==> config.mk <==
export PLATFORM = ihp-sg13g2
export DESIGN_NAME = wb_write_arbiter
export DESIGN_NICKNAME = d
export VERILOG_FILES = /design/src/rtl/wb_write_arbiter.sv
export SDC_FILE = /design/constraint.sdc
export NUM_CORES = 1
export LEC_CHECK = 0
export ABC_AREA = 1
export BUFFER_PORTS_ARGS = -buffer_cell sg13g2_buf_2
export CAP_MARGIN = 20
export CORE_MARGIN = 24
export CORE_UTILIZATION = 45
export CTS_CLUSTER_SIZE = 4
export DETAILED_ROUTE_END_ITERATION = 7
export HOLD_SLACK_MARGIN = 0.06
export PLACE_DENSITY = 0.67
export SKIP_LAST_GASP = 1
export SLEW_MARGIN = 20
export SYNTH_ARGS = -nofsm -noshare
export SYNTH_HDL_FRONTEND = slang
export SYNTH_SLANG_ARGS = --single-unit
==> constraint.sdc <==
create_clock -name clk -period 3.2 [get_ports clk]
set_clock_uncertainty 0.2 [all_clocks]
set_input_delay 0.64 -clock clk [delete_from_list [all_inputs] [get_ports clk]]
set_output_delay 0.64 -clock clk [all_outputs]
set_load 0.005 [all_outputs]
==> src/rtl/wb_write_arbiter.sv <==
// Purpose : merges the ALU/load result path and the buffered mul/div path onto the single register-file write port.
// Latency : the winning write appears on RegWrite/write_reg_addr/write_reg_data one edge after it is presented.
// Backpr. : ALU path is never stalled; long-latency path uses valid/ready (ready = FIFO not full), fe_stall throttles the ALU when the FIFO starves.
module wb_write_arbiter #(
   parameter int DATA_W       = 64,
   parameter int ADDR_W       = 5,
   parameter int DEPTH        = 2,
   parameter int STARVE_LIMIT = 4
) (
   input  logic                     clk,
   input  logic                     reset,
   input  logic                     alu_wen,
   input  logic [ADDR_W-1:0]        alu_waddr,
   input  logic [DATA_W-1:0]        alu_wdata,
   input  logic                     ll_valid,
   output logic                     ll_ready,
   input  logic [ADDR_W-1:0]        ll_waddr,
   input  logic [DATA_W-1:0]        ll_wdata,
   output logic                     RegWrite,
   output logic [ADDR_W-1:0]        write_reg_addr,
   output logic [DATA_W-1:0]        write_reg_data,
   output logic                     fe_stall,
   output logic [$clog2(DEPTH):0]   fifo_count
);

   localparam int PTR_W = $clog2(DEPTH);
   localparam int CNT_W = PTR_W + 1;
   localparam int SC_W  = $clog2(STARVE_LIMIT + 1);

   localparam logic [CNT_W-1:0] DEPTH_C = CNT_W'(DEPTH);
   localparam logic [SC_W-1:0]  LIMIT_C = SC_W'(STARVE_LIMIT);

   // FIFO storage: one address/data/live triple per slot
   logic [ADDR_W-1:0] q_addr [DEPTH];
   logic [DATA_W-1:0] q_data [DEPTH];
   logic [DEPTH-1:0]  q_live;

   logic [PTR_W-1:0]  rd_ptr;
   logic [PTR_W-1:0]  wr_ptr;
   logic [CNT_W-1:0]  count;

   logic [SC_W-1:0]   starve_cnt;
   logic [SC_W-1:0]   starve_nxt;

   // Per-cycle arbitration terms
   logic              alu_win;
   logic              fifo_ne;
   logic              pop;
   logic              xfer;
   logic              ll_nonzero;
   logic              bypass;
   logic              push;
   logic              push_live;
   logic              head_wr;
   logic [ADDR_W-1:0] head_addr;
   logic [DATA_W-1:0] head_data;

   assign fifo_count = count;

   // Ready depends on occupancy only, so a full FIFO popping this cycle still refuses.
   assign ll_ready   = (count < DEPTH_C);

   assign alu_win    = alu_wen && (alu_waddr != '0);
   assign fifo_ne    = (count != '0);
   assign pop        = !alu_win && fifo_ne;
   assign xfer       = ll_valid && ll_ready;
   assign ll_nonzero = (ll_waddr != '0);

   // Bypass only when nothing older is queued, so ordering is preserved.
   assign bypass     = !alu_win && !fifo_ne && ll_valid && ll_nonzero;

   // Accepted x0 results are consumed without being stored.
   assign push       = xfer && ll_nonzero && !bypass;

   // A same-cycle ALU write to the same register is younger, so the pushed entry is born dead.
   assign push_live  = !(alu_win && (ll_waddr == alu_waddr));

   assign head_addr  = q_addr[rd_ptr];
   assign head_data  = q_data[rd_ptr];
   assign head_wr    = q_live[rd_ptr] && (head_addr != '0);

   // FIFO pointers, occupancy and contents, including write-after-write kill of older entries
   always_ff @(posedge clk or negedge reset) begin
      if (!reset) begin
         rd_ptr <= '0;
         wr_ptr <= '0;
         count  <= '0;
         q_live <= '0;
         for (int i = 0; i < DEPTH; i++) begin
            q_addr[i] <= '0;
            q_data[i] <= '0;
         end
      end else begin
         // Older queued results to the ALU's destination must never reach the register file.
         for (int i = 0; i < DEPTH; i++) begin
            if (alu_win && (q_addr[i] == alu_waddr)) begin
               q_live[i] <= 1'b0;
            end
         end
         if (push) begin
            q_addr[wr_ptr] <= ll_waddr;
            q_data[wr_ptr] <= ll_wdata;
            q_live[wr_ptr] <= push_live;
            wr_ptr         <= wr_ptr + 1'b1;
         end
         if (pop) begin
            rd_ptr <= rd_ptr + 1'b1;
         end
         case ({push, pop})
            2'b10:   count <= count + 1'b1;
            2'b01:   count <= count - 1'b1;
            default: count <= count;
         endcase
      end
   end

   // Register-file write port: ALU first, then FIFO head, then bypass; addr/data hold when idle
   always_ff @(posedge clk or negedge reset) begin
      if (!reset) begin
         RegWrite       <= 1'b0;
         write_reg_addr <= '0;
         write_reg_data <= '0;
      end else if (alu_win) begin
         RegWrite       <= 1'b1;
         write_reg_addr <= alu_waddr;
         write_reg_data <= alu_wdata;
      end else if (pop) begin
         RegWrite <= head_wr;
         if (head_wr) begin
            write_reg_addr <= head_addr;
            write_reg_data <= head_data;
         end
      end else if (bypass) begin
         RegWrite       <= 1'b1;
         write_reg_addr <= ll_waddr;
         write_reg_data <= ll_wdata;
      end else begin
         RegWrite <= 1'b0;
      end
   end

   // Starvation counter: counts consecutive ALU-preempted cycles while results are queued
   always_comb begin
      starve_nxt = starve_cnt;
      if (pop || !fifo_ne) begin
         starve_nxt = '0;
      end else if (alu_win && (starve_cnt != LIMIT_C)) begin
         starve_nxt = starve_cnt + 1'b1;
      end
   end

   // Starvation state and the registered front-end stall request
   always_ff @(posedge clk or negedge reset) begin
      if (!reset) begin
         starve_cnt <= '0;
         fe_stall   <= 1'b0;
      end else begin
         starve_cnt <= starve_nxt;
         fe_stall   <= (starve_nxt >= LIMIT_C);
      end
   end

endmodule

==> results of run 1 <==
power by group:
part           switching [mW]  internal, mW
Sequential              0.419          5.45
Clock                    1.05          2.72
Combinational            1.92          1.40
through the flow:
step / hold slack [ns] / setup WS [ns] / cells / power, mW
after floorplan: 0.05088 / 1.338 / 1392 / 8.145
after global placement: 0.06192 / 0.6257 / 1675 / 9.163
after detailed placement: 0.06688 / 0.5649 / 1675 / 9.219
after CTS: 0.08669 / 0.9009 / 1742 / 13.03
after global routing: 0.09323 / 0.7217 / 1742 / 13.67
final: 0.08341 / 0.9481 / 1742 / 12.97
state kept, by name (all words and copies together), names as in the netlist:
signal          count
q_data            128
fe_stall            1
write_reg_addr      5
q_addr             10
RegWrite            1
fifo_count          2
wr_ptr              1
q_live              2
write_reg_data     64
starve_cnt          2
rd_ptr              1
cell usage after synthesis, drive strengths merged:
library cell  number  area, um^2
nand3             46       417.3
xor2              14       203.2
nor3              45       408.2
dfrbpq           217       10630
nand2b            85       771.1
mux2               6       108.9
nand2            410        3019
nand4              2       21.77
a21oi             49       444.5
nor2b             29       263.1
nor2             145        1063
a22oi              1       10.85
nand3b             1       12.70
inv               95       531.6
xnor2              4       58.06
o21ai            151        1370
buf               92        1259
tightest hold or removal path, delay by kind of cell, from the launching register on:
family	cells	cell delay, ns
flops	1	0.17
simple gates	1	0.04
compound gates	1	0.04
final cells by class:
class                           count  share of cell area (%)
Clock inverter                      2                 0.05032
Inverter                           95                   2.106
Multi-Input combinational cell    988                   32.37
Clock buffer                       65                   10.90
Sequential cell                   217                   42.11
Timing Repair Buffer              375                   12.45
cells by family after synthesis:
kind of cell / share of synthesized area (%)
mux: 0.5286
compound gates: 8.863
simple gates: 29.02
buf+inv: 8.696
xor+xnor: 1.269
flops: 51.62
layout by cell type, fill, tap and decap left out:
cell type  netlist  final
inv_4            2      2
xor2_1          14     14
nand4_1          2      2
nand2_2         12     12
nand3b_1         1      1
a22oi_1          1      1
nand2_1        398    398
inv_1           91     92
nor2b_1         29     29
buf_8           20      9
o21ai_1        151    151
nand3_1         46     46
nor2_1         142    142
a21oi_1         49     49
buf_2           21    224
nor3_1          45     45
dfrbpq_1       217    217
nand2b_1        85     85
nor2_2           3      3
buf_4           26      2
xnor2_1          4      4
buf_16           1     56
mux2_1           6      6
buf_1           24    149
inv_2            2      3
path summary, 6_finish.rpt:
check / cells past startpoint / start / end
min reg2reg: 2 / q_data[41]$_DFFE_PN0P_ / q_data[41]$_DFFE_PN0P_
min: 2 / q_data[41]$_DFFE_PN0P_ / q_data[41]$_DFFE_PN0P_
max in group asynchronous: 4 / reset / write_reg_data[23]$_DFFE_PN0P_
max: 12 / alu_waddr[0] / write_reg_data[47]$_DFFE_PN0P_
min in group asynchronous: 2 / reset / write_reg_data[41]$_DFFE_PN0P_
max reg2reg: 10 / fifo_count[1]$_DFFE_PN0P_ / write_reg_data[38]$_DFFE_PN0P_
routing by layer:
| layer | wire [um] | share of wire, % | GRT usage, % | vias to the layer above |
|---|---|---|---|---|
| Metal2 | 23880 | 50 | 21.42 | 4638 |
| Metal3 | 22750 | 48 | 15.54 | 160 |
| Metal1 | - | - | - | 5257 |
| Metal5 | 0 | 0 | 0 | - |
| Metal4 | 911 | 1.9 | 0 | 0 |
==> out/metrics.yaml, run 1 <==
clk_pin_slew_ns: 0.02
die_w_um: 261.9
seq_area_frac_synth_pct: 51.62
yosysUniqueCellTypes: 25
fin_area_um2: 25240
port_buffers: 215
period_share_pct: 70.37
nets: 1883
worstPathRequired_ns: 3.21
rsz0062_at_grt: "no"
syn_nets: 1534
seq_area_um2: 10630
ctsResizeCount: 0
synthCells: 1392
max_cap_violations: 0
start_util_pct: 46.37
viasPerCell: 5.772
hold_violations: 0
cpPeakStageDelay_ns: 0.31
antenna_cells: 0
grt_max_degree: 9
drt_iter0_drc: 441
grtUsageTotal_pct: 9.101
ys_warn_count: 1
drc: 0
clk_latency_ns: 0.32
core_area_um2: 44410
fmax_mhz: 444.1
dpl_cell_area_um2: 22480
ctsHoldBuffers: 0
outcome: "finished clean"
cp.arrival_ns: 2.26
nWellTaps: 0
crit_family: "buffers and inverters"
final_core_util_pct: 56.84
crit_top_cell: "buf_1"
hpwl_um: 37160
vias: 10055
dieHeight_um: 261.9
grt_pass1_wl_um: 73060
finalCriticalPeriod_ns: 2.252
multi_input_area_um2: 8172
power_leakage_nw: 1367
timing.reg2reg.setup_slack_ns: 0.96
clockBufferDepth: 3
fillCellCount: 2473
syn_avg_cell_area_um2: 14.79
die_area_um2: 68600
critPathMaxFanout: 8
cts_buffers: 64
path_class: "in2reg"
final_max_slew_viol_count: 0
gr-total-overflow: 0
antenna_found_initial: 0
crit_buf_inv: 4
routabilityCongestion: 0.5529
cts_tree: "built"
cts_sinks: 217
clockRootBuffer: "buf_8"
num_io_pins: 216
path_cells: "buf_2, nor2_2, nand3_1, nand2_2, nand2_2, buf_1, buf_1, buf_1, nor2_1, nor3_1, nand2_1, nand2_1"
tns_ns: 0
slew_headroom_pct: 84.35
area.growth.synth_to_final_pct: 22.57
cp_slowest_cell: "buf_1"
drv_fanout: 0
rows: 55
ir_worst_vdd_mv: 11.31
grt_pass1_vias: 10542
postRouteWirelength_um: 47540
cts_setup_buffers: 0
power-per-cell-area_nw_per_um2: 513.7
tightest_slew_ns: 0.3924
ys_seq_elements: 217
synth_area_um2: 20590
min_path_type: "reg2reg"
worstSetupStartpointType: "primary input"
end_kind: "flip-flop"
drt-pass1-iter-count: 5
antenna_left: 0
htreeDepth: 3
wl_per_cell_um: 27.29
drive_gt1_share_pct: 17.85
setup_violations: 0
No activity file was read; power rests on OpenSTA's default activity.
==> run 2: changes to the inputs <==
Settings changed: ABC_AREA 1 to 0, PLACE_DENSITY 0.67 to 0.7.
Clock period 3.2 ns to 1.9 ns, I/O delays scaled along.
==> run 2 against run 1 <==
Compared with the run above: via count shrank 20%; count of clock-buffer cells in the layout did not move; global-route usage fell by 1.1 points; sequential power rose by 72%; first-iteration DRC count down 32%; critical path type is now reg2reg; critical path depth fell by 4; non-clock buffer count rose by 69; sequential share of layout area decreased by 1.6 points; design area up 3.9%; flip-flop and latch count unchanged; synthesized area down 1.9%.
==> out/metrics.yaml, run 2 <==
outcome: "finished clean"  # unchanged
tightest_slew_ns: 0.2459  # was 0.3924 ns
crit_buf_inv: 3  # was 4
grtUsageTotal_pct: 8.031  # was 9.101%
drv_fanout: 0  # unchanged
antenna_cells: 0  # unchanged
synthMostInstantiatedCell: "mux2_1"  # was nand2_1
path_class: "reg2reg"  # was in2reg
rsz0062_at_grt: "no"  # unchanged
finalCriticalPeriod_ns: 1.691
metal3_length_um: 19310  # was 22,750 um
worstSetupStartpointType: "flip-flop"  # was primary input
ir_worst_vdd_mv: 11.01  # was 11.31 mV
wl_per_cell_um: 31.22  # was 27.29 um
cts_buffers: 64  # unchanged
num_io_pins: 216  # unchanged
end_kind: "flip-flop"  # unchanged
setup_slack_ns: 0.2089  # was 0.9481 ns
cp_slowest_cell: "dfrbpq_1"  # was buf_1
yosysUniqueCellTypes: 31  # was 25
synthCells: 909  # was 1,392
place_ws_ns: 0.01142  # was 0.5649 ns
syn_nets: 1051  # was 1,534
htreeDepth: 3  # unchanged
nWellTaps: 0  # unchanged
fmax_mhz: 591.3
synth_top_area_share_pct: 52.61  # was 51.62%
most-common-layout-cells: "mux2_1, buf_2, dfrbpq_1"  # was nand2_1, buf_2, dfrbpq_1
synthTopCellsByCount: "mux2_1, dfrbpq_1, a21oi_1, nand2_1, o21ai_1"  # was nand2_1, dfrbpq_1, o21ai_1, nor2_1, inv_1
max_cap_violations: 0  # unchanged
largest_register_ffs: 128  # unchanged
clk_latency_ns: 0.33  # was 0.32 ns
cts_sinks: 217  # unchanged
worstPathRequired_ns: 1.91  # was 3.21 ns
postRouteWirelength_um: 42140  # was 47,540 um
cpPeakStageDelay_ns: 0.22  # was 0.31 ns
hpwl_um: 31210  # was 37,160 um
ys_warn_count: 1  # unchanged
synth_top_area_cell: "dfrbpq_1"  # unchanged
start_util_pct: 45.92  # was 46.37%
dpl_cell_area_um2: 22370  # was 22,480 um^2
yosys-top-cells-area: "dfrbpq_1, mux2_1, buf_16"  # was dfrbpq_1, nand2_1, o21ai_1
drt_iter0_drc: 300  # was 441
drc: 0  # unchanged
clk_pin_slew_ns: 0.02  # about the same
slew_headroom_pct: 90.19  # was 84.35%
layout_commonest_cell: "mux2_1"  # was nand2_1
routabilityCongestion: 0.5528  # was 0.5529
gr-total-overflow: 0  # unchanged
die_w_um: 259.9  # was 261.9 um
antenna_left: 0  # unchanged
area.growth.synth_to_final_pct: 29.82  # was 22.57%
core_area_um2: 44010  # was 44,410 um^2
drt-metal2-wl_um: 22410  # was 23,880 um
synth_top_flop_cell: "dfrbpq_1"  # unchanged
seq_area_frac_synth_pct: 52.61  # was 51.62%
crit_family: "buffers and inverters"  # unchanged
grt_pass1_vias: 8826  # was 10,542
critPathMaxFanout: 8  # unchanged
clockBufferDepth: 3  # unchanged
clockRootBuffer: "buf_8"  # unchanged
port_buffers: 215  # unchanged
min_path_type: "reg2reg"  # unchanged
grt_max_degree: 9  # unchanged
syn_avg_cell_area_um2: 22.23  # was 14.79 um^2
die_area_um2: 67550  # was 68,600 um^2
largest_register: "q_data"  # unchanged
cts_tree: "built"  # unchanged
cts_setup_buffers: 0  # unchanged
drive_gt1_share_pct: 26.30  # was 17.85%
power_leakage_nw: 1368  # was 1367 nW
period_share_pct: 89.00
dieHeight_um: 259.9  # was 261.9 um
tns_ns: 0  # unchanged
fin_area_um2: 26230  # was 25,240 um^2
vias: 7999  # was 10,055
top_regs: "q_data: 128 flops, write_reg_data: 64 flops, q_addr: 10 flops"  # unchanged
synth_area_um2: 20210  # was 20,590 um^2
setup_violations: 0  # unchanged
viasPerCell: 5.925  # was 5.772
dr_wl_metal4_um: 428  # was 911 um
nets: 1491  # was 1,883
path_cells: "nor2_1, buf_2, buf_1, buf_1, nand2_1, o21ai_1, mux2_1, mux2_1"  # was buf_2, nor2_2, nand3_1, nand2_2, nand2_2, buf_1, buf_1, buf_1, nor2_1, nor3_1, nand2_1, nand2_1
cp.arrival_ns: 1.70  # was 2.26 ns
ctsResizeCount: 0  # unchanged
antenna_found_initial: 0  # unchanged
power-per-cell-area_nw_per_um2: 859.0  # was 513.7 nW/um^2
hold_violations: 0  # unchanged
grt_pass1_wl_um: 63550  # was 73,060 um
final_max_slew_viol_count: 0  # unchanged
rows: 55  # unchanged
ys_seq_elements: 217  # unchanged
drt-pass1-iter-count: 4  # was 5
==> run 2: path summary, 6_finish.rpt <==
kind                                                   to  slack [ns]  cells after the start                 startpoint
hold reg to reg                   starve_cnt[0]$_DFF_PN0_        0.08                      1    starve_cnt[0]$_DFF_PN0_
min in group asynchronous  write_reg_data[49]$_DFFE_PN0P_        0.27                      2                      reset
setup / recovery           write_reg_data[35]$_DFFE_PN0P_        0.21                      8  fifo_count[1]$_DFFE_PN0P_
setup reg to reg           write_reg_data[35]$_DFFE_PN0P_        0.21                      8  fifo_count[1]$_DFFE_PN0P_
max in group asynchronous          q_data[48]$_DFFE_PN0P_        0.78                      4                      reset
hold / removal                    starve_cnt[0]$_DFF_PN0_        0.08                      1    starve_cnt[0]$_DFF_PN0_
==> run 2: what timing repair did <==
item / in CTS / in global routing
hold endpoints to repair: 116 / 9
hold buffers: 61 / 6
setup endpoints to repair: 0 / 0
==> run 2: area by class of cell <==
cell class | instances | area (um^2)
sequential | 217 | 10630
clock inverter | 2 | 12.70
timing repair buffer | 444 | 4665
multi-input combinational | 618 | 8150
fill | 2118 | 17780
inverter | 4 | 21.77
clock buffer | 65 | 2752
==> run 2: power breakdown <==
| group | total, mW | internal, mW | switching [mW] |
|---|---|---|---|
| clock network | 6.36 | 4.59 | 1.77 |
| registers | 10.1 | 9.31 | 0.797 |
| logic | 6.07 | 3.51 | 2.56 |
| total | 22.5 | 17.4 | 5.12 |
==> run 2: metrics by stage <==
stage / total power, mW / util [%] / hold WS (ns) / cells
6_report: 22.53 / 59.61 / 0.08476 / 1350
4_1_cts: 22.62 / 59.39 / 0.06208 / 1344
3_3_place_gp: 15.95 / 50.84 / 0.08129 / 1216
2_1_floorplan: 14.45 / - / 0.06295 / 909
3_5_place_dp: 16.11 / 50.84 / 0.08055 / 1216
5_1_grt: 23.56 / 59.61 / 0.06135 / 1350
==> run 2: worst reg2reg max path: cells and delay by family, from the launching register on <==
kind            cells  stage delay (ns)
buf+inv             3             0.57
simple gates        2             0.31
compound gates      1             0.07
flops               1             0.22
mux                 2             0.21
==> run 2: cells by family after synthesis <==
group / share of synthesized area (%)
flops: 52.61
compound gates: 6.842
xor+xnor: 1.365
simple gates: 7.183
mux: 24.94
buf+inv: 7.058
==> run 2: routing by layer <==
layer / up-vias / GRT usage, % / share of wire [%]
Metal1: 4247 / - / -
Metal2: 3681 / 19.31 / 53
Metal3: 71 / 13.35 / 46
Metal4: 0 / 0.05064 / 1.0
Metal5: - / 0 / 0
